**src/rtl/instruction_encoder_loader.sv**
```systemverilog
// rtl/instruction_encoder_loader.sv - encodes mnemonic commands into MIPS words and writes them sequentially to instruction memory
module instruction_encoder_loader #(
  parameter int ADDR_W    = 32,
  parameter int MAX_WORDS = 256,
  parameter int CNT_W     = 9
) (
  input  logic              Clk,
  input  logic              Reset,
  input  logic              Start,
  input  logic [ADDR_W-1:0] BaseAddr,
  input  logic              Abort,
  input  logic              CmdValid,
  output logic              CmdReady,
  input  logic [5:0]        CmdOp,
  input  logic [4:0]        CmdRs,
  input  logic [4:0]        CmdRt,
  input  logic [4:0]        CmdRd,
  input  logic [4:0]        CmdShamt,
  input  logic [25:0]       CmdImm,
  input  logic              CmdLast,
  output logic              IMemWrite,
  output logic [ADDR_W-1:0] IMemAddr,
  output logic [31:0]       IMemWriteData,
  output logic [CNT_W-1:0]  WordCount,
  output logic              Busy,
  output logic              Done,
  output logic              Error
);

  typedef enum logic [1:0] {Idle, Run, Finish} state_t;

  state_t            state;
  logic [ADDR_W-1:0] baseAddr;
  logic [CNT_W:0]    effCount;
  logic              accept;
  logic              opLegal;
  logic [31:0]       encWord;

  function automatic logic [31:0] rType(input logic [5:0] op, input logic [4:0] rs,
                                        input logic [4:0] rt, input logic [4:0] rd,
                                        input logic [4:0] sh, input logic [5:0] funct);
    return {op, rs, rt, rd, sh, funct};
  endfunction

  function automatic logic [31:0] iType(input logic [5:0] op, input logic [4:0] rs,
                                        input logic [4:0] rt, input logic [15:0] imm);
    return {op, rs, rt, imm};
  endfunction

  // A write registered this cycle has not reached WordCount yet, so count it here
  // to keep capacity checks and address generation correct on back-to-back accepts.
  assign effCount = {1'b0, WordCount} + (CNT_W+1)'(IMemWrite);
  assign CmdReady = (state == Run) && (effCount < (CNT_W+1)'(MAX_WORDS)) && !Abort;
  assign accept   = CmdValid && CmdReady;
  assign Busy     = (state != Idle);

  always_comb begin
    encWord = '0;
    opLegal = 1'b1;
    case (CmdOp)
      6'd0:  encWord = '0;
      6'd1:  encWord = rType(6'd0, CmdRs, CmdRt, CmdRd, 5'd0, 6'd32);
      6'd2:  encWord = rType(6'd0, CmdRs, CmdRt, CmdRd, 5'd0, 6'd33);
      6'd3:  encWord = rType(6'd0, CmdRs, CmdRt, CmdRd, 5'd0, 6'd34);
      6'd4:  encWord = rType(6'd0, CmdRs, CmdRt, CmdRd, 5'd0, 6'd35);
      6'd5:  encWord = rType(6'd0, CmdRs, CmdRt, CmdRd, 5'd0, 6'd36);
      6'd6:  encWord = rType(6'd0, CmdRs, CmdRt, CmdRd, 5'd0, 6'd37);
      6'd7:  encWord = rType(6'd0, CmdRs, CmdRt, CmdRd, 5'd0, 6'd38);
      6'd8:  encWord = rType(6'd0, CmdRs, CmdRt, CmdRd, 5'd0, 6'd39);
      6'd9:  encWord = rType(6'd0, CmdRs, CmdRt, CmdRd, 5'd0, 6'd42);
      6'd10: encWord = rType(6'd0, CmdRs, CmdRt, CmdRd, 5'd0, 6'd43);
      6'd11: encWord = rType(6'd0, 5'd0, CmdRt, CmdRd, CmdShamt, 6'd0);
      6'd12: encWord = rType(6'd0, CmdRs, CmdRt, CmdRd, 5'd0, 6'd4);
      6'd13: encWord = rType(6'd0, 5'd1, CmdRt, CmdRd, CmdShamt, 6'd2);
      6'd14: encWord = rType(6'd0, CmdRs, CmdRt, CmdRd, 5'd1, 6'd6);
      6'd15: encWord = rType(6'd0, CmdRs, CmdRt, CmdRd, 5'd0, 6'd10);
      6'd16: encWord = rType(6'd0, CmdRs, 5'd0, 5'd0, 5'd0, 6'd8);
      6'd17: encWord = iType(6'd8,  CmdRs, CmdRt, CmdImm[15:0]);
      6'd18: encWord = iType(6'd9,  CmdRs, CmdRt, CmdImm[15:0]);
      6'd19: encWord = iType(6'd12, CmdRs, CmdRt, CmdImm[15:0]);
      6'd20: encWord = iType(6'd13, CmdRs, CmdRt, CmdImm[15:0]);
      6'd21: encWord = iType(6'd14, CmdRs, CmdRt, CmdImm[15:0]);
      6'd22: encWord = iType(6'd10, CmdRs, CmdRt, CmdImm[15:0]);
      6'd23: encWord = iType(6'd11, CmdRs, CmdRt, CmdImm[15:0]);
      6'd24: encWord = iType(6'd15, 5'd0,  CmdRt, CmdImm[15:0]);
      6'd25: encWord = iType(6'd35, CmdRs, CmdRt, CmdImm[15:0]);
      6'd26: encWord = iType(6'd43, CmdRs, CmdRt, CmdImm[15:0]);
      6'd27: encWord = iType(6'd4,  CmdRs, CmdRt, CmdImm[15:0]);
      6'd28: encWord = iType(6'd5,  CmdRs, CmdRt, CmdImm[15:0]);
      6'd29: encWord = iType(6'd1,  CmdRs, 5'd0,  CmdImm[15:0]);
      6'd30: encWord = iType(6'd1,  CmdRs, 5'd1,  CmdImm[15:0]);
      6'd31: encWord = iType(6'd7,  CmdRs, 5'd0,  CmdImm[15:0]);
      6'd32: encWord = {6'd2, CmdImm};
      6'd33: encWord = {6'd3, CmdImm};
      6'd34: encWord = rType(6'd28, CmdRs, CmdRt, CmdRd, 5'd0, 6'd33);
      6'd35: encWord = rType(6'd28, CmdRs, CmdRt, CmdRd, 5'd0, 6'd32);
      6'd36: encWord = rType(6'd28, CmdRs, CmdRt, CmdRd, 5'd0, 6'd2);
      default: opLegal = 1'b0;
    endcase
  end

  always_ff @(posedge Clk) begin
    if (Reset) begin
      state         <= Idle;
      baseAddr      <= '0;
      IMemWrite     <= 1'b0;
      IMemAddr      <= '0;
      IMemWriteData <= '0;
      WordCount     <= '0;
      Done          <= 1'b0;
      Error         <= 1'b0;
    end else begin
      IMemWrite <= 1'b0;
      Done      <= 1'b0;
      if (IMemWrite)
        WordCount <= WordCount + CNT_W'(1);
      if (Abort) begin
        state <= Idle;
      end else begin
        case (state)
          Idle: if (Start) begin
            state     <= Run;
            baseAddr  <= BaseAddr & ~ADDR_W'(3);
            WordCount <= '0;
            Error     <= 1'b0;
          end
          Run: if (accept) begin
            if (opLegal) begin
              IMemWrite     <= 1'b1;
              IMemAddr      <= baseAddr + (ADDR_W'(effCount) << 2);
              IMemWriteData <= encWord;
            end else begin
              Error <= 1'b1;
            end
            if (CmdLast) begin
              state <= Finish;
              Done  <= 1'b1;
            end
          end
          Finish: state <= Idle;
          default: state <= Idle;
        endcase
      end
    end
  end

endmodule

```
**config.mk**
```make
export PLATFORM = ihp-sg13g2
export DESIGN_NAME = instruction_encoder_loader
export DESIGN_NICKNAME = d
export VERILOG_FILES = /design/src/rtl/instruction_encoder_loader.sv
export SDC_FILE = /design/constraint.sdc
export NUM_CORES = 1
export LEC_CHECK = 0
export BUFFER_PORTS_ARGS = -buffer_cell sg13g2_buf_2
export CELL_PAD_IN_SITES_DETAIL_PLACEMENT = 1
export CELL_PAD_IN_SITES_GLOBAL_PLACEMENT = 1
export CORE_ASPECT_RATIO = 1.2
export CORE_MARGIN = 20
export CORE_UTILIZATION = 40
export DETAILED_ROUTE_END_ITERATION = 8
export PLACE_DENSITY_LB_ADDON = 0.3
export SLEW_MARGIN = 10
export SYNTH_ARGS = -nofsm -noshare
export SYNTH_HDL_FRONTEND = slang
export SYNTH_SLANG_ARGS = --single-unit
```
**constraint.sdc**
```tcl
create_clock -name Clk -period 2.9 [get_ports Clk]
set_input_delay 0.29 -clock Clk [delete_from_list [all_inputs] [get_ports Clk]]
set_output_delay 0.29 -clock Clk [all_outputs]
set_load 0.005 [all_outputs]
```
**ihp-sg13g2_excerpts/config.mk**
```make
# Some lines of ihp-sg13g2/config.mk
# A value set with ?= is a default, which the design's own settings replace.
export DONT_USE_CELLS += \
sg13g2_lgcp_1 \
sg13g2_sighold \
sg13g2_slgcp_1 \
sg13g2_dfrbp_2
export IO_PLACER_V ?= Metal2
export IO_PLACER_H ?= Metal3
export MIN_ROUTING_LAYER    ?= Metal2
export MAX_ROUTING_LAYER    ?= Metal5
```
**ihp-sg13g2_excerpts/tech.lef**
```lef
# Some lines of ihp-sg13g2/lef/sg13g2_tech.lef
LAYER Metal1
  TYPE ROUTING ;
  DIRECTION HORIZONTAL ;
  PITCH 0.42 ;
  WIDTH 0.16 ;
END Metal1
LAYER Metal2
  TYPE ROUTING ;
  DIRECTION VERTICAL ;
  PITCH 0.48 ;
  WIDTH 0.20 ;
END Metal2
LAYER Metal3
  TYPE ROUTING ;
  DIRECTION HORIZONTAL ;
  PITCH 0.42 ;
  WIDTH 0.20 ;
END Metal3
LAYER Metal4
  TYPE ROUTING ;
  DIRECTION VERTICAL ;
  PITCH 0.48 ;
  WIDTH 0.20 ;
END Metal4
LAYER Metal5
  TYPE ROUTING ;
  DIRECTION HORIZONTAL ;
  PITCH 0.42 ;
  WIDTH 0.20 ;
END Metal5
# Some lines of ihp-sg13g2/lef/sg13g2_stdcell.lef
SITE CoreSite
  CLASS CORE ;
  SIZE 0.48 BY 3.78 ;
END CoreSite
```
**ihp-sg13g2_excerpts/setRC.tcl**
```tcl
# Some lines of ihp-sg13g2/setRC.tcl
# kohm/um and pF/um, for estimates until the routed wires are extracted.
set_layer_rc -layer Metal2 -resistance 2.53519E-03 -capacitance 1.69121E-04
set_layer_rc -layer Metal3 -resistance 1.54329E-03 -capacitance 1.82832E-04
set_layer_rc -layer Metal4 -resistance 6.31424E-04 -capacitance 1.66454E-04
set_layer_rc -layer Metal5 -resistance 6.84051E-04 -capacitance 8.57431E-05
set_wire_rc -signal -resistance 2.07259E-03 -capacitance 1.73072E-04
set_wire_rc -clock -resistance 2.48603E-03 -capacitance 1.44812E-04
```
**ihp-sg13g2_excerpts/cells.lib**
```liberty
/* Parts of the Liberty data used for synthesis and timing (excerpt, values as in the source).
   Cells: for some kinds of gate, the type with the most total area after synthesis of run 1. It
   also covers part of the worst setup path after layout of run 1. Some of that path's arcs have
   their delay table, in full. The other tables are samples, cut to their first index points.
   Everything else is left out. */
/* ihp-sg13g2/lib/sg13g2_stdcell_typ_1p20V_25C.lib */
library (sg13g2_stdcell_typ_1p20V_25C) {
  delay_model : table_lookup;
  capacitive_load_unit (1,pf);
  leakage_power_unit : "1pW";
  time_unit : "1ns";
  voltage_unit : "1V";
  nom_temperature : 25;
  nom_voltage : 1.2;
  operating_conditions (sg13g2_stdcell_typ_1p20V_25C) {
    process : 1;
    temperature : 25;
    voltage : 1.2;
  }
  power_lut_template (POWER_7x7ds1) {
    variable_1 : input_transition_time;
    variable_2 : total_output_net_capacitance;
  }
  lu_table_template (TIMING_DELAY_7x7ds1) {
    variable_1 : input_net_transition;
    variable_2 : total_output_net_capacitance;
  }
  power_lut_template (passive_POWER_7x1ds1) {
    variable_1 : input_transition_time;
  }
  cell (sg13g2_a21oi_1) {
    area : 9.072;
    cell_leakage_power : 114.477;
    pin (Y) {
      direction : "output";
      function : "!((A1*A2)+B1)";
    }
    pin (A1) {
      direction : "input";
      capacitance : 0.00301392;
      rise_capacitance : 0.00298592;
      fall_capacitance : 0.00304192;
    }
    pin (A2) {
      direction : "input";
      capacitance : 0.00304949;
      rise_capacitance : 0.00309582;
      fall_capacitance : 0.00300316;
    }
    pin (B1) {
      direction : "input";
      capacitance : 0.00287829;
      rise_capacitance : 0.0029488;
      fall_capacitance : 0.00280779;
    }
  }
  cell (sg13g2_and4_1) {
    area : 14.5152;
    pin (X) {
      direction : "output";
      function : "(A*B*C*D)";
      timing () {
        related_pin : "B";
        timing_sense : positive_unate;
        timing_type : combinational;
        cell_rise (TIMING_DELAY_7x7ds1) {
          index_1 ("0.0186, 0.0966, 0.174, 0.3294, 0.6408, 1.263, 2.5074");
          index_2 ("0.001, 0.0234, 0.039, 0.0648, 0.108, 0.18, 0.3");
          values ( \
            "0.127583, 0.210797, 0.255763, 0.328406, 0.44857, 0.647727, 0.979931", \
            "0.157046, 0.240545, 0.285983, 0.35858, 0.478557, 0.678141, 1.0117", \
            "0.18056, 0.26552, 0.311143, 0.383898, 0.504006, 0.703886, 1.036", \
            "0.217087, 0.304998, 0.350972, 0.42413, 0.544678, 0.744496, 1.07682", \
            "0.270831, 0.3647, 0.411112, 0.48413, 0.604255, 0.804193, 1.13718", \
            "0.345623, 0.453648, 0.501508, 0.574126, 0.69408, 0.894551, 1.22651", \
            "0.453219, 0.583462, 0.636456, 0.712449, 0.833553, 1.03429, 1.36555" \
          );
        }
      }
    }
    pin (A) {
      direction : "input";
      capacitance : 0.00236977;
      rise_capacitance : 0.0023564;
      fall_capacitance : 0.00238314;
    }
    pin (B) {
      direction : "input";
      capacitance : 0.00249579;
      rise_capacitance : 0.00253026;
      fall_capacitance : 0.00246131;
    }
    pin (C) {
      direction : "input";
      capacitance : 0.00249119;
      rise_capacitance : 0.00253497;
      fall_capacitance : 0.00244741;
    }
    pin (D) {
      direction : "input";
      capacitance : 0.00249915;
      rise_capacitance : 0.00255237;
      fall_capacitance : 0.00244592;
    }
  }
  cell (sg13g2_dfrbpq_1) {
    area : 48.9888;
    cell_leakage_power : 510.516;
    pin (Q) {
      direction : "output";
      function : "IQ";
    }
    pin (CLK) {
      direction : "input";
      capacitance : 0.00276968;
      rise_capacitance : 0.00296935;
      fall_capacitance : 0.00253673;
      internal_power () {
        rise_power (passive_POWER_7x1ds1) {
          index_1 ("0.0186, 0.0966, 0.174");
          values ( \
            "0.0110468, 0.0106605, 0.0106869" \
          );
        }
      }
    }
    pin (D) {
      direction : "input";
      capacitance : 0.00141962;
      rise_capacitance : 0.00140953;
      fall_capacitance : 0.00142972;
    }
    pin (RESET_B) {
      direction : "input";
      capacitance : 0.00508666;
      rise_capacitance : 0.00509659;
      fall_capacitance : 0.00507838;
    }
    ff (IQ,IQN) {
      clear : "RESET_B'";
      clocked_on : "CLK";
      next_state : "D";
    }
  }
  cell (sg13g2_nand2_1) {
    area : 7.2576;
    cell_leakage_power : 81.2456;
    pin (Y) {
      direction : "output";
      function : "!(A*B)";
      internal_power () {
        related_pin : "B";
        rise_power (POWER_7x7ds1) {
          index_1 ("0.0186, 0.0966, 0.174");
          index_2 ("0.001, 0.0234");
          values ( \
            "0.00191815, 0.00206323", \
            "0.00176814, 0.00192937", \
            "0.00188254, 0.00186873" \
          );
        }
      }
    }
    pin (A) {
      direction : "input";
      capacitance : 0.00288593;
      rise_capacitance : 0.00292764;
      fall_capacitance : 0.00284422;
    }
    pin (B) {
      direction : "input";
      capacitance : 0.00297812;
      rise_capacitance : 0.00309603;
      fall_capacitance : 0.0028602;
    }
  }
  cell (sg13g2_nand3_1) {
    area : 9.072;
    pin (Y) {
      direction : "output";
      function : "!(A*B*C)";
      timing () {
        related_pin : "C";
        timing_sense : negative_unate;
        timing_type : combinational;
        cell_fall (TIMING_DELAY_7x7ds1) {
          index_1 ("0.0186, 0.0966, 0.174, 0.3294, 0.6408, 1.263, 2.5074");
          index_2 ("0.001, 0.0234, 0.039, 0.0648, 0.108, 0.18, 0.3");
          values ( \
            "0.0571511, 0.192513, 0.285443, 0.439264, 0.696317, 1.12471, 1.839", \
            "0.0828929, 0.223763, 0.317191, 0.471129, 0.728545, 1.15743, 1.87152", \
            "0.099889, 0.250183, 0.344842, 0.499122, 0.756678, 1.18554, 1.8998", \
            "0.123249, 0.295429, 0.395541, 0.55316, 0.811579, 1.24064, 1.95658", \
            "0.153729, 0.37037, 0.482429, 0.65214, 0.919915, 1.35218, 2.06685", \
            "0.191117, 0.4857, 0.621321, 0.817591, 1.11162, 1.56554, 2.29138", \
            "0.248953, 0.650458, 0.832689, 1.07665, 1.42319, 1.93123, 2.70611" \
          );
        }
      }
    }
    pin (A) {
      direction : "input";
      capacitance : 0.00287977;
      rise_capacitance : 0.00291574;
      fall_capacitance : 0.0028438;
    }
    pin (B) {
      direction : "input";
      capacitance : 0.00300949;
      rise_capacitance : 0.00311491;
      fall_capacitance : 0.00290407;
    }
    pin (C) {
      direction : "input";
      capacitance : 0.00297917;
      rise_capacitance : 0.00310025;
      fall_capacitance : 0.00285809;
    }
  }
  cell (sg13g2_nor2_1) {
    area : 7.2576;
    cell_leakage_power : 82.9235;
    pin (Y) {
      direction : "output";
      function : "!(A+B)";
    }
    pin (A) {
      direction : "input";
      capacitance : 0.00304068;
      rise_capacitance : 0.00301218;
      fall_capacitance : 0.00306918;
    }
    pin (B) {
      direction : "input";
      capacitance : 0.00291906;
      rise_capacitance : 0.00299277;
      fall_capacitance : 0.00284534;
    }
  }
  cell (sg13g2_nor3_2) {
    area : 16.3296;
    pin (Y) {
      direction : "output";
      function : "!(A+B+C)";
      timing () {
        related_pin : "A";
        timing_sense : negative_unate;
        timing_type : combinational;
        cell_rise (TIMING_DELAY_7x7ds1) {
          index_1 ("0.0186, 0.0966, 0.174, 0.3294, 0.6408, 1.263, 2.5074");
          index_2 ("0.001, 0.0468, 0.078, 0.1296, 0.216, 0.36, 0.6");
          values ( \
            "0.0698204, 0.274513, 0.411829, 0.638429, 1.01783, 1.65016, 2.70379", \
            "0.0948904, 0.301871, 0.439684, 0.66699, 1.04692, 1.67923, 2.73304", \
            "0.109775, 0.323608, 0.461461, 0.688967, 1.06903, 1.70201, 2.75691", \
            "0.128533, 0.362803, 0.502901, 0.731004, 1.11134, 1.74478, 2.79978", \
            "0.149125, 0.428172, 0.57874, 0.814054, 1.19694, 1.83053, 2.88534", \
            "0.168562, 0.527175, 0.698296, 0.957682, 1.35908, 2.00138, 3.05584", \
            "0.199321, 0.666973, 0.881741, 1.18385, 1.63132, 2.31513, 3.39595" \
          );
        }
      }
    }
    pin (A) {
      direction : "input";
      capacitance : 0.00575969;
      rise_capacitance : 0.00569391;
      fall_capacitance : 0.00582547;
    }
    pin (B) {
      direction : "input";
      capacitance : 0.0057518;
      rise_capacitance : 0.00575015;
      fall_capacitance : 0.00575344;
    }
    pin (C) {
      direction : "input";
      capacitance : 0.00557185;
      rise_capacitance : 0.00574315;
      fall_capacitance : 0.00540054;
    }
  }
  cell (sg13g2_o21ai_1) {
    area : 9.072;
    cell_leakage_power : 126.64;
    pin (Y) {
      direction : "output";
      function : "!((A1+A2)*B1)";
    }
    pin (A1) {
      direction : "input";
      capacitance : 0.00337155;
      rise_capacitance : 0.00346418;
      fall_capacitance : 0.00327892;
    }
    pin (A2) {
      direction : "input";
      capacitance : 0.0033406;
      rise_capacitance : 0.00352754;
      fall_capacitance : 0.00315366;
    }
    pin (B1) {
      direction : "input";
      capacitance : 0.00320963;
      rise_capacitance : 0.00329962;
      fall_capacitance : 0.00311964;
    }
  }
}
```
# --- After elaboration in Yosys (flattened, before gate mapping) ---
# Index checks and enable logic that the tools add are counted.
totals:
  word_cells: 87
  in_bits: 90
  output_inout_bits: 78
  reg_bits: 108
op_classes:
  magnitude_cmp: 1
  n_reduce_logical: 15
  n_eq_ne: 41
  mux: 16
  n_addsub: 3
  n_bitwise: 3
ops:
  columns: ["cell", "count"]
  rows:
  - ["$pmux 32 s36", 1]
  - ["$eq 6x5->1 const B", 16]
  - ["$eq 6x4->1 const B", 8]
  - ["$reduce_or 37->1", 1]
  - ["$mux 9", 4]
  - ["$add 32x12->32", 1]
  - ["$eq 6x6->1 const B", 5]
  - ["$eq 6x3->1 const B", 4]
  - ["$eq 6x2->1 const B", 2]
  - ["$add 9x1->10", 1]
  - ["$lt 10x9->1 const B", 1]
  - ["$add 9x1->9 const B", 1]
  - ["$ne 2x2->1 const B", 4]
  - ["$eq 6x1->1 const B", 1]
  - ["$logic_not 6->1", 1]
  - ["$mux 1", 6]
  - ["$mux 2", 3]
  - ["$reduce_and 3->1", 2]
  - ["$reduce_and 5->1", 1]
  - ["$pmux 2 s2", 1]
  - ["$reduce_and 4->1", 1]
  - ["$reduce_bool 2->1", 2]
  - ["$reduce_or 4->1", 1]
  - ["$logic_and 1x1->1", 3]
  - ["other kinds (6)", 8]

# --- Depth between registers and ports, before layout ---
# Gate-level depths: netlist of run 1.
depth:
  ltp_word: 7
  depth_mapped: 15

# --- Worst setup path before layout of run 1 ---
# No wires, ideal clock.
synth_timing:
  path_kind: "flip-flop to flip-flop"
  from: "register IMemWrite"
  to: "register IMemAddr[25]"
  n_path_buf: 5
  t_required_ps: 2778
  arrival_ps: 1898
  setup_slack_ps: 879
  period_less_slack_ps: 2021
  stages_incl_launch_ff: 16
  path_cell_list: "dfrbpq_1 -> buf_8 -> nand4_1 -> buf_4 -> nor3_2 -> buf_8 -> nand4_1 -> o21ai_1 -> o21ai_1 -> a221oi_1 -> buf_4 -> and4_1 -> buf_8 -> nand4_1 -> xor2_1 -> a21oi_2"
synth_via:
  elab_chain_len: 6
  elab_cells_between_ends: 7
  cone_classes: "add/sub: 2; order compare: 1; reduce/logical: 4"
synth_rtl:
  columns: ["item", "line_no", "source"]
  rows:
  - ["from (decl)", "21", "output logic IMemWrite,"]
  - ["from (signal assigned)", "106", "IMemWrite <= 1'b0;"]
  - ["from (signal assigned)", "113", "IMemWrite <= 1'b0;"]
  - ["from (signal assigned)", "129", "IMemWrite <= 1'b1;"]
  - ["$add 9x1->10 (*)", "52", "assign effCount = {1'b0, WordCount} + (CNT_W+1)'(IMemWrite);"]
  - ["$lt 10x9->1", "53", "assign CmdReady = (state == Run) && (effCount < (CNT_W+1)'(MAX_WORDS)) && !Abort;"]
  - ["$logic_and 1x1->1 (2 in series)", "53", null]
  - ["$logic_and 1x1->1", "54", "assign accept = CmdValid && CmdReady;"]
  - ["$reduce_and 4->1 (no line)", null, null]
  - ["to (signal assigned)", "130", "IMemAddr <= baseAddr + (ADDR_W'(effCount) << 2);"]
  - ["to (decl)", "22", "output logic [ADDR_W-1:0] IMemAddr,"]
# Mark *: on every way between the ends. The rest lies on a longest branch, timed or not.
# A chain may end at the register's enable or synchronous reset.

# --- Worst setup path after layout of run 1 ---
layout_timing:
  from: "register WordCount[2]"
  to: "register IMemAddr[29]"
layout_via:
  elab_chain_len: 6
  elab_cells_between_ends: 7
  cone_classes: "add/sub: 2; order compare: 1; reduce/logical: 4"
layout_rtl:
  columns: ["item", "line_no", "source"]
  rows:
  - ["from (decl)", "24", "output logic [CNT_W-1:0] WordCount,"]
  - ["from (signal assigned)", "116", "WordCount <= WordCount + CNT_W'(1);"]
  - ["$add 9x1->10 (*)", "52", null]
  - ["$lt 10x9->1", "53", null]
  - ["$logic_and 1x1->1 (2 in series)", "53", null]
  - ["$logic_and 1x1->1", "54", null]
  - ["$reduce_and 4->1 (no line)", null, null]
# Marked as above.

# --- The excerpt's cells in the synthesized netlist of run 1 ---
synth_cells_by_type:
  columns: ["cell", "count", "area_um2"]
  rows:
  - ["dfrbpq_1", 106, 5192.8]
  - ["nand2_1", 104, 754.8]
  - ["a21oi_1", 80, 725.8]
  - ["nor2_1", 93, 675.0]
  - ["o21ai_1", 53, 480.8]
  - ["nand3_1", 22, 199.6]
  - ["and4_1", 9, 130.6]
  - ["nor3_2", 2, 32.7]
  - ["types not in the excerpt (27)", 320, 3406.8]
  - ["all cells", 789, 11598.8]

# --- Slew, load and delay along the final worst setup path of run 1 ---
# Loads are pin plus wire capacitance. Wire resistance can move a delay away from a plain table lookup.
layout_launch:
  path_kind: "flip-flop to flip-flop"
  launch_clk_at_ns: 0.2998
layout_path_arcs:
  columns: ["cell", "pins", "edges", "input_wire_delay_ns", "input_transition_ns", "load_cap_pF", "cell_delay_ns", "t_out_ns"]
  rows:
  - ["dfrbpq_1", "CLK -> Q", "rise -> rise", 0.0000, 0.0301, 0.0267, 0.2360, 0.5358]
  - ["nand4_1", "B -> Y", "rise -> fall", 0.0004, 0.1141, 0.0269, 0.3153, 0.8515]
  - ["nor3_2", "A -> Y", "fall -> rise", 0.0007, 0.3171, 0.0446, 0.3477, 1.1998]
  - ["a21o_1", "A2 -> X", "rise -> rise", 0.0011, 0.3216, 0.0037, 0.1858, 1.3867]
  - ["nand3_1", "C -> Y", "rise -> fall", 0.0000, 0.0363, 0.0044, 0.0835, 1.4702]
  - ["and4_1", "D -> X", "fall -> fall", 0.0000, 0.0756, 0.0092, 0.1268, 1.5970]
  - ["a221oi_1", "A2 -> Y", "fall -> rise", 0.0001, 0.0416, 0.0231, 0.3247, 1.9218]
  - ["and4_1", "B -> X", "rise -> rise", 0.0008, 0.3422, 0.0340, 0.3385, 2.2611]
  - ["nand4_1", "D -> Y", "rise -> fall", 0.0005, 0.1570, 0.0067, 0.1697, 2.4312]
  - ["mux2_1", "S -> X", "fall -> fall", 0.0000, 0.1194, 0.0036, 0.1530, 2.5843]
  - ["nor2_1", "A -> Y", "fall -> rise", 0.0000, 0.0368, 0.0018, 0.0524, 2.6367]
layout_path_end:
  arrival_ns: 2.6367
  t_required_ns: 3.0816
  setup_slack_ns: 0.4448

==> results.md, run 1 <==
| Step | Item | This run |
|---|---|---|
| routing | Vias per cell | 5.71 |
| finish | Layout Cell Area excl Fill | 14,500 µm² |
| timing | Min Clock Period, post-route | 2460 ps |
| routing | Via count | 6,171 |
| power | Peak supply drop | 16.9 mV |
| critical path | Critical path's top delay family | simple AND/OR/NAND/NOR gates |
| yosys | Synth cell count leaders | dfrbpq_1, nand2_1, nor2_1 |
| yosys | Sequential cell area fraction in the yosys report | 44.8% |
| finish | Nets@finish | 1,166 |
| critical path | Cell Chain, Critical Path | nand4_1, nor3_2, a21o_1, nand3_1, and4_1, a221oi_1, and4_1, nand4_1, mux2_1, nor2_1 |
| yosys | Cell with the most instances after synthesis | dfrbpq_1 |
| timing | Max-slew headroom at the worst pin | 75.5% |
| die | Initial Utilization | 41.2% |
| critical path | Kind of capture point of the worst setup path | register |
| clock tree | Clock tree from TritonCTS | done |
| yosys | Compound-Gate Fraction of Synth Area | 16.6% |
| yosys | Post-Syn Area | 11,600 µm² |
| routing | WL Metal4 | 396 µm |
| timing | Aggregate negative setup slack | 0 ps |
| power | LEAKAGE | 810 nW |
| clock tree | Number of resized instances in the post-cts repair step | 0 |
| global route | Number of antenna violations at the first check in global routing | 0 |
| timing | Number of slew-limit violations in the final report | 0 |
| critical path | Critical path buffers and inverters | 0 |
| yosys | Share of cell area taken by muxes after synthesis | 0.313% |
| critical path | Highest fanout seen on the critical path | 8 |
| routing | Final routed wirelength across all metal layers | 29.4 mm |
| status | Status | finished, violations left |
| timing | Pin slew with the least headroom to its limit | 613 ps |
| yosys | XOR/XNOR Fraction of Synth Area | 5.88% |
| routing | First drt pass iteration count | 4 |
| critical path | Setup crit start kind | register |
| die | Height of the die | 227 µm |
| yosys | Proportion of netlist area held by the largest area contributor | 44.8% |
| yosys | Total number of yosys warnings | 1 |
| place | Instance area after placement | 13,700 µm² |
| timing | Worst clock skew on the final layout | 5.71 ps |
| status | Violations in the final reports | fanout limit |
| timing | Final hold violations | 0 |
| routing | DRC violations left | 0 |
| yosys | Post-synthesis area per instance | 14.7 µm² |
| global route | Via count of the first global-routing pass | 6,463 |
| yosys | Number of distinct library cells after synthesis | 35 |
| power | PD cells | 244 nW/µm² |
| clock tree | Htree depth | 4 |
| clock tree | Post-CTS setup buffers | 0 |
| yosys | Library cell with the largest summed area after synthesis | dfrbpq_1 |
| job | Max-cap check violation count | 0 |
| clock tree | Count of clock tree sinks | 106 |
| routing | Detail Route Antenna Nets | 0 |
| routing | Average wire length per cell after detail routing | 27.2 µm |
| routing | Post-route Metal2 wirelength | 16.0 mm |
| place | Routability cong. | 0.611 |
| clock tree | Clock latency reported for the late side of the worst-skew pair | 300 ps |
| timing | # setup viols final | 0 |
| finish | Diodes inserted | 0 |
| die | Core ar. | 28,100 µm² |
| timing | Setup repair after global routing missed its margin | false |
| timing | Max-fanout violation count | 1 |
| clock tree | Buffer depth of the longest clock path | 2 |
| place | Placed wire-length estimate after detailed placement | 24.0 mm |
| min path | Hold crit path type | in -> reg |
| finish | Share of final-layout standard cells stronger than drive strength 1 | 17.4% |
| finish | Area grow syn2layout | 24.9% |
| clock tree | Count of hold-fix buffers inserted at cts | 0 |
| die | Row count | 48 |
| die | Top-level port count | 168 |
| routing | Total Metal3 wirelength after detailed routing | 13.0 mm |
| yosys | Cells after Synth | 789 |
| critical path | Critical path arrival | 2640 ps |
| clock tree | Buffer type at the clock tree root | buf_8 |
| yosys | Area contributors post-synth | dfrbpq_1, nand2_1, a21oi_1 |
| global route | Global routing usage summed across all routing layers | 8.90% |
| routing | DRC marker count from the first detailed-route iteration | 338 |
| global route | Pin count of the biggest net entering global routing | 17 |
| place | Count of input and output buffers | 163 |
| die | Width of the die | 195 µm |
| critical path | Data required, critical path | 3080 ps |
| global route | Gr ovfl total | 0 |
| timing | Maximum clock rate | 0.407 GHz |
| die | Area of the die | 44,300 µm² |
| die | Num tapcells | 0 |
| global route | Global-route wire length before repair | 44.9 mm |
| critical path | Crit path max-delay cell type | nor3_2 |
| clock tree | Clock-pin transition on the worst setup and hold timing paths | 30 ps |
| yosys | Top flip-flop cell by instance count after synthesis | dfrbpq_1 |
| clock tree | Num CTS Buffers | 17 |
| timing | Final cycle utilization of the critical path | 84.7% |
| yosys | Simple-gate area share of the yosys netlist | 25.3% |
| critical path | Kind of critical path | reg -> reg |
| finish | Fin util | 51.5% |
| yosys | Flops & latches, synth | 106 |
| yosys | Main combinational cell family by area after synthesis | simple AND/OR/NAND/NOR gates |
| critical path | Largest incremental delay on the critical path | 350 ps |
-- cell type report --
class,count,area (µm²)
multi-input cells,583,5580
inverters,21,114
tie cells,108,784
repair buffers,239,2030
flip-flops and latches,106,5190
clock inverters,6,32.7
clock buffers,17,749
fillers,2073,13600
-- layout by cell type, fill, tap and decap left out, drive strengths merged --
| master | count |
|---|---|
| a22oi | 17 |
| inv | 27 |
| nand2b | 9 |
| nor2b | 4 |
| xor2 | 17 |
| nor3 | 59 |
| tielo | 2 |
| mux2 | 2 |
| nand3 | 22 |
| or3 | 4 |
| tiehi | 106 |
| xnor2 | 30 |
| nor4 | 12 |
| nand2 | 104 |
| and3 | 4 |
| or4 | 1 |
| a221oi | 27 |
| o21ai | 53 |
| and2 | 11 |
| nand4 | 5 |
| a21o | 10 |
| a21oi | 81 |
| buf | 256 |
| or2 | 5 |
| and4 | 9 |
| nand3b | 4 |
| dfrbpq | 106 |
| nor2 | 93 |
-- sequential cells by signal, indices dropped and copies added, names as in the netlist --
register       count
IMemWriteData     32
IMemAddr          30
baseAddr          30
WordCount          9
state              2
Done               1
Error              1
IMemWrite          1
-- kinds of logic (layout without fill, tap and decap cells) --
| family | after synthesis | count (layout) |
|---|---|---|
| other cells | 2 | 108 |
| buf+inv | 98 | 283 |
| simple gates | 346 | 346 |
| xor+xnor | 47 | 47 |
| compound gates | 188 | 188 |
| flops | 106 | 106 |
| mux | 2 | 2 |
-- metrics by stage --
stage | worst slack, ps | instances | hold WS (ps) | power, mW
floorplan | 879 | 895 | 263 | 2.18
global placement | 480 | 1057 | 283 | 2.27
detailed placement | 419 | 1057 | 290 | 2.28
CTS | 413 | 1080 | 132 | 3.56
global route | 211 | 1080 | 128 | 3.65
finish | 445 | 1080 | 155 | 3.53
-- worst paths after layout --
check	from	end	slack (ps)	depth (start not counted)
hold / removal	Abort	Done$_SDFF_PP0_	150	2
hold reg to reg	IMemAddr[8]$_SDFFE_PP0P_	IMemAddr[8]$_SDFFE_PP0P_	300	2
setup reg to reg	WordCount[2]$_SDFF_PP0_	IMemAddr[29]$_SDFFE_PP0P_	440	10
setup / recovery	WordCount[2]$_SDFF_PP0_	IMemAddr[29]$_SDFFE_PP0P_	440	10
-- power by group --
part / internal [mW] / switching (mW)
combinational: 0.0868 / 0.138
clock: 0.833 / 0.439
sequential: 2.02 / 0.0174
total: 2.94 / 0.595
-- routing by layer --
| metal | GRT usage (%) | up-vias | share of wire, % |
|---|---|---|---|
| Metal2 | 22.9 | 2828 | 55 |
| Metal1 | - | 3271 | - |
| Metal5 | 0 | - | 0 |
| Metal4 | 0 | 0 | 1.3 |
| Metal3 | 13.8 | 72 | 44 |
Power figures use the tool's default switching activity.
==> inputs of run 2 (changes only) <==
Settings changed: ABC_AREA set to 1.
Clock period 2.9 ns to 2.3 ns, I/O delays scaled along.
==> results.md, run 2 <==
| Step | Item | This run |
|---|---|---|
| finish | Most frequent standard cell in the layout excluding fill and tap cells | buf_2 |
| power | Peak supply drop | 4.06 mV |
| clock tree | Buffer depth of the longest clock path | 2 |
| finish | Largest Register | IMemWriteData |
| critical path | Setup crit start kind | register |
| critical path | Highest fanout seen on the critical path | 8 |
| critical path | Largest incremental delay on the critical path | 240 ps |
| timing | Setup repair after global routing missed its margin | true |
| critical path | Worst r2r src | WordCount[1]$_SDFF_PP0_ |
| yosys | Library cell with the largest summed area after synthesis | dfrbpq_1 |
| timing | Number of slew-limit violations in the final report | 0 |
| yosys | Proportion of netlist area held by the largest area contributor | 51.1% |
| yosys | Total number of yosys warnings | 1 |
| yosys | Cell with the most instances after synthesis | dfrbpq_1 |
| timing | Final cycle utilization of the critical path | 96.4% |
| routing | WL Metal4 | 395 µm |
| die | Top-level port count | 168 |
| power | PD cells | 326 nW/µm² |
| yosys | Top flip-flop cell by instance count after synthesis | dfrbpq_1 |
| critical path | Critical path's top delay family | simple AND/OR/NAND/NOR gates |
| timing | # setup viols final | 0 |
| global route | Gr ovfl total | 0 |
| routing | First drt pass iteration count | 4 |
| routing | DRC violations left | 0 |
| routing | Average wire length per cell after detail routing | 24.6 µm |
| global route | Global-route wire length before repair | 38.1 mm |
| timing | Max-slew headroom at the worst pin | 84.1% |
| timing | Aggregate negative setup slack | 0 ps |
| timing | Min Clock Period, post-route | 2220 ps |
| timing | Max-fanout violation count | 1 |
| critical path | Kind of capture point of the worst setup path | register |
| yosys | Cells after Synth | 683 |
| timing | Maximum clock rate | 0.451 GHz |
| critical path | Crit path max-delay cell type | nand4_1 |
| timing | Post-route worst hold slack | 103 ps |
| critical path | Cell Chain, Critical Path | inv_2, nor3_2, nand4_1, nand2b_1, nand2_2, nand2_1, nor2b_1, nand3_1, nand2_2, nand3_1, nand2_2, nand3_1, buf_4, nor3_2, buf_8, inv_1, o21ai_1, nand2_1, a21oi_1 |
| critical path | Kind of critical path | reg -> reg |
| global route | Number of antenna violations at the first check in global routing | 0 |
| die | Core ar. | 24,700 µm² |
| job | Max-cap check violation count | 0 |
| critical path | Data required, critical path | 2470 ps |
| yosys | Number of distinct library cells after synthesis | 29 |
| place | Count of input and output buffers | 163 |
| clock tree | Htree depth | 4 |
| global route | Pin count of the biggest net entering global routing | 17 |
| clock tree | Clock-pin transition on the worst setup and hold timing paths | 30 ps |
| power | LEAKAGE | 659 nW |
| place | Post-placement cell count | 974 |
| clock tree | Num CTS Buffers | 17 |
| die | Area of the die | 39,800 µm² |
| yosys | Flops & latches, synth | 106 |
| finish | Area grow syn2layout | 33.6% |
| die | Height of the die | 215 µm |
| finish | Final std cells w/o fill | 1,013 |
| clock tree | Clock latency reported for the late side of the worst-skew pair | 300 ps |
| clock tree | Buffer type at the clock tree root | buf_8 |
| finish | Fin util | 55.0% |
| finish | Diodes inserted | 0 |
| critical path | Terminus of the critical flop-to-flop path | IMemAddr[26]$_SDFFE_PP0P_ |
| critical path | Critical path buffers and inverters | 4 |
| routing | Post-route Metal2 wirelength | 14.3 mm |
| yosys | Post-synthesis area per instance | 14.9 µm² |
| min path | Startpoint of the tightest hold check path | CmdLast |
| routing | Total Metal3 wirelength after detailed routing | 10.3 mm |
| critical path | Critical path arrival | 2390 ps |
| timing | Final hold violations | 0 |
| place | Placed wire-length estimate after detailed placement | 20.2 mm |
| min path | Terminating pin of the worst hold path | Done$_SDFF_PP0_ |
| yosys | Sequential cell area fraction in the yosys report | 51.1% |
| critical path | Length in cells of the worst reg-to-reg path | 19 |
| routing | Final routed wirelength across all metal layers | 24.9 mm |
| routing | Via count | 5,356 |
| die | Initial Utilization | 41.2% |
| min path | Hold crit path type | in -> reg |
| routing | Detail Route Antenna Nets | 0 |
| global route | Via count of the first global-routing pass | 5,644 |
| min path | Worst hold path stage count | 3 |
| place | Routability cong. | 0.521 |
| timing | Worst clock skew on the final layout | 5.10 ps |
| finish | Share of final-layout standard cells stronger than drive strength 1 | 21.3% |
| finish | Nets@finish | 1,099 |
| die | Width of the die | 185 µm |
| finish | Highest-count cells in the layout ignoring fill and taps | buf_2, tiehi, a21oi_1, dfrbpq_1, o21ai_1 |
| clock tree | Count of clock tree sinks | 106 |
| timing | Pin slew with the least headroom to its limit | 398 ps |
| die | Row count | 45 |
| global route | Global routing usage summed across all routing layers | 8.48% |
| clock tree | Count of hold-fix buffers inserted at cts | 0 |
| yosys | Synth cell count leaders | dfrbpq_1, a21oi_1, o21ai_1 |
| routing | DRC marker count from the first detailed-route iteration | 207 |
| finish | Biggest regs | IMemWriteData x32, IMemAddr x30, baseAddr x30 |
| status | Status | finished, violations left |
| critical path | FF-to-FF setup slack | 80 ps |
| die | Num tapcells | 0 |
| finish | Number of flip-flops in the largest register | 32 |
| status | Violations in the final reports | fanout limit |
| clock tree | Clock tree from TritonCTS | done |
| routing | Vias per cell | 5.29 |
| yosys | Post-Syn Area | 10,200 µm² |
| yosys | Area contributors post-synth | dfrbpq_1, a21oi_1, o21ai_1 |
-- run 2: metrics by stage --
step / area [µm²] / total power [mW] / setup WS [ps]
after floorplan: 10900 / 2.74 / 246
after global placement: 12600 / 2.84 / 42.0
after detailed placement: 12600 / 2.84 / -41.4
after CTS: 13400 / 4.45 / 11.6
after global routing: 13600 / 4.56 / -157
final: 13600 / 4.42 / 83.2
-- run 2: metal layers --
layer   GRT usage (%)  share of wire (%)  vias up
Metal1              -                  -     2934
Metal2           22.5                 57     2358
Metal3           12.5                 41       64
Metal4         0.0908                1.6        0
Metal5              0                  0        -
-- run 2: power by group --
part           internal [mW]  switching [mW]
Combinational          0.100           0.170
Clock                   1.05           0.542
Sequential              2.54          0.0114
-- run 2: worst min-delay path, delay by kind of cell --
family                 cells  cell delay [ps]
AND/OR/NAND/NOR            1               40
buffers and inverters      2               90
-- run 2: layout make-up --
type | instances | area (µm²)
clock inverters | 6 | 32.7
multi-input cells | 461 | 4280
repair buffers | 241 | 2120
fillers | 1798 | 11100
flip-flops and latches | 106 | 5200
inverters | 74 | 408
clock buffers | 17 | 749
tie cells | 108 | 784
-- run 2: how the worst max path moves through the flow --
stage | startpoint | to | slack, ps | cells after the start
2_1_floorplan | IMemWrite$_SDFF_PP0_ | IMemAddr[26]$_SDFFE_PP0P_ | 250 | 18
3_3_place_gp | WordCount[0]$_SDFF_PP0_ | IMemAddr[26]$_SDFFE_PP0P_ | 40 | 18
3_5_place_dp | WordCount[0]$_SDFF_PP0_ | IMemAddr[26]$_SDFFE_PP0P_ | -40 | 18
4_1_cts | WordCount[0]$_SDFF_PP0_ | IMemAddr[29]$_SDFFE_PP0P_ | 10 | 18
5_1_grt | IMemWrite$_SDFF_PP0_ | IMemAddr[29]$_SDFFE_PP0P_ | -160 | 23
6_report | WordCount[1]$_SDFF_PP0_ | IMemAddr[26]$_SDFFE_PP0P_ | 80 | 19
-- run 2: what timing repair did --
action                     CTS  global route
setup endpoints to repair    8            14
setup buffers                5            11
resized for setup            2            14
pin swaps                    4            13
-- run 2: kinds of logic after synthesis --
| family | after synthesis | synth area share (%) |
|---|---|---|
| AOI/OAI and AO/OA | 230 | 21.2 |
| xor gates and xnor gates | 28 | 4.00 |
| buffers and inverters | 114 | 6.91 |
| DFF | 106 | 51.1 |
| other | 2 | 0.143 |
| and+or+nand+nor | 203 | 16.6 |
==> inputs of run 3 (changes only) <==
Settings changed: ABC_CLOCK_PERIOD_IN_PS set to 2300, CORE_UTILIZATION 40 to 41.
==> results.md, run 3 (same netlist as run 2, synthesis figures left out) <==
| Step | Item | This run |
|---|---|---|
| routing | Via count | 5,498 |
| finish | Share of final-layout standard cells stronger than drive strength 1 | 22.7% |
| power | Overall power of the completed layout | 4.43 mW |
| power | Share of total power in sequential cells | 57.7% |
| die | Core ar. | 23,800 µm² |
| global route | Pin count of the biggest net entering global routing | 17 |
| timing | Setup repair after global routing missed its margin | true |
| die | Area of the die | 39,000 µm² |
| timing | Min Clock Period, post-route | 2320 ps |
| clock tree | Buffer depth of the longest clock path | 2 |
| timing | # setup viols final | 3 |
| critical path | Kind of capture point of the worst setup path | register |
| power | Clock network fraction of design power | 36.1% |
| critical path | Data required, critical path | 2480 ps |
| finish | Nets@finish | 1,118 |
| power | LEAKAGE | 595 nW |
| global route | Global routing usage summed across all routing layers | 8.80% |
| finish | Area grow syn2layout | 35.8% |
| critical path | FF-to-FF setup slack | -20 ps |
| clock tree | Clock-pin transition on the worst setup and hold timing paths | 30 ps |
| finish | Layout Cell Area excl Fill | 13,800 µm² |
| finish | Biggest regs | IMemWriteData x32, IMemAddr x30, baseAddr x30 |
| critical path | Kind of critical path | reg -> reg |
| clock tree | Count of clock tree sinks | 106 |
| routing | Final routed wirelength across all metal layers | 26.2 mm |
| die | Initial Utilization | 42.7% |
| die | Width of the die | 184 µm |
| critical path | Setup crit start kind | register |
| min path | Hold crit path type | in -> reg |
| timing | Final cycle utilization of the critical path | 101% |
| power | Combinational Power Share | 6.3% |
| critical path | Critical path arrival | 2500 ps |
| clock tree | Clock tree from TritonCTS | done |
| critical path | Highest fanout seen on the critical path | 8 |
| clock tree | Num CTS Buffers | 17 |
| routing | Detail Route Antenna Nets | 0 |
| place | Instance area after placement | 12,600 µm² |
| job | Max-cap check violation count | 0 |
| timing | Final WS setup | -23.4 ps |
| die | Num tapcells | 0 |
| timing | Max-fanout violation count | 1 |
| timing | Post-route worst hold slack | 91.4 ps |
| power | Reported net switching power | 735 µW |
| place | Post-placement cell count | 972 |
| place | Routability cong. | 0.563 |
| routing | Average wire length per cell after detail routing | 25.4 µm |
| power | Cell-internal power | 3.70 mW |
| die | Height of the die | 212 µm |
| global route | Via count of the first global-routing pass | 5,793 |
| finish | Diodes inserted | 0 |
| power | Sw frac | 16.6% |
| die | Top-level port count | 168 |
| status | Status | finished, violations left |
| routing | DRC marker count from the first detailed-route iteration | 252 |
| clock tree | Count of hold-fix buffers inserted at cts | 0 |
| power | PD cells | 321 nW/µm² |
| finish | Fin util | 58.0% |
| routing | Vias per cell | 5.33 |
| global route | Global-route wire length before repair | 39.1 mm |
| timing | Maximum clock rate | 0.430 GHz |
| clock tree | Clock latency reported for the late side of the worst-skew pair | 300 ps |
| clock tree | Buffer type at the clock tree root | buf_8 |
| global route | Number of antenna violations at the first check in global routing | 0 |
| clock tree | Htree depth | 4 |
| critical path | Length in cells of the worst reg-to-reg path | 21 |
| timing | Worst clock skew on the final layout | 4.41 ps |
| place | Count of input and output buffers | 163 |
| finish | Most frequent standard cell in the layout excluding fill and tap cells | buf_2 |
| place | Placed wire-length estimate after detailed placement | 20.8 mm |
| timing | Max-slew headroom at the worst pin | 81.8% |
| timing | Number of slew-limit violations in the final report | 0 |
| routing | First drt pass iteration count | 4 |
| timing | Final hold violations | 0 |
| status | Violations in the final reports | fanout limit, setup timing |
| finish | Final std cells w/o fill | 1,032 |
| die | Row count | 44 |
| min path | Worst hold path stage count | 3 |
| finish | Highest-count cells in the layout ignoring fill and taps | buf_2, tiehi, dfrbpq_1, a21oi_1, o21ai_1 |
| finish | Largest Register | IMemWriteData |
| routing | DRC violations left | 0 |
| timing | Pin slew with the least headroom to its limit | 455 ps |
| global route | Gr ovfl total | 0 |
| finish | Number of flip-flops in the largest register | 32 |
| power | Peak supply drop | 4.99 mV |
==> run 3: worst paths after layout <==
check,start,endpoint
max,WordCount[0]$_SDFF_PP0_,IMemAddr[30]$_SDFFE_PP0P_
max reg2reg,WordCount[0]$_SDFF_PP0_,IMemAddr[30]$_SDFFE_PP0P_
min reg2reg,Error$_SDFFE_PP0P_,Error$_SDFFE_PP0P_
min,CmdLast,Done$_SDFF_PP0_
==> run 3: worst max-delay path, cell delays in order, from the launching register on <==
cell,delay [ps]
dfrbpq_2,200
nand2_2,60
nor3_2,190
nand3_1,120
buf_2,120
nor2_2,90
nand2_2,70
buf_1,80
nand2_2,50
nor2_1,80
nor2b_2,70
nand3_1,110
nand2_2,60
nand3_1,120
nand2_2,70
nand3_1,130
nor3_2,170
buf_8,130
buf_2,80
nand2_2,50
xnor2_1,100
a21oi_1,60
==> run 3: cell type report <==
cell class	count	area, µm²
Clock buffer	17	749
Clock inverter	6	32.7
Fill cell	1694	10000
Inverter	74	414
Multi-Input combinational cell	461	4310
Sequential cell	106	5200
Tie cell	108	784
Timing Repair Buffer	260	2300
==> run 3: stage by stage <==
step | setup TNS, ps | worst slack (ps)
after detailed placement | -26.6 | -14.1
final | -46.5 | -23.4
after floorplan | 0 | 246
after CTS | -15.6 | -15.6
after global placement | 0 | 63.7
after global routing | -2790 | -242
==> run 3: metal layers <==
| layer | global-route usage [%] | wire length [µm] | vias up |
|---|---|---|---|
| Metal1 | - | - | 2959 |
| Metal5 | 0 | 0 | - |
| Metal3 | 13.2 | 10700 | 99 |
| Metal2 | 23.2 | 14800 | 2440 |
| Metal4 | 0 | 685 | 0 |
==> run 3: timing repair <==
| action | 4_1_cts | 5_1_grt |
|---|---|---|
| setup buffers | 6 | 32 |
| pin swaps | 4 | 19 |
| resized for setup | 4 | 28 |
| endpoints found under the setup margin | 4 | 20 |
==> run 3: power groups by stage <==
stage	Combinational, mW	Clock, mW	Sequential, mW
final	0.278	1.60	2.56
after floorplan	0.159	0	2.58
after global routing	0.315	1.70	2.56
after CTS	0.270	1.63	2.55
after global placement	0.262	0	2.58
after detailed placement	0.267	0	2.58
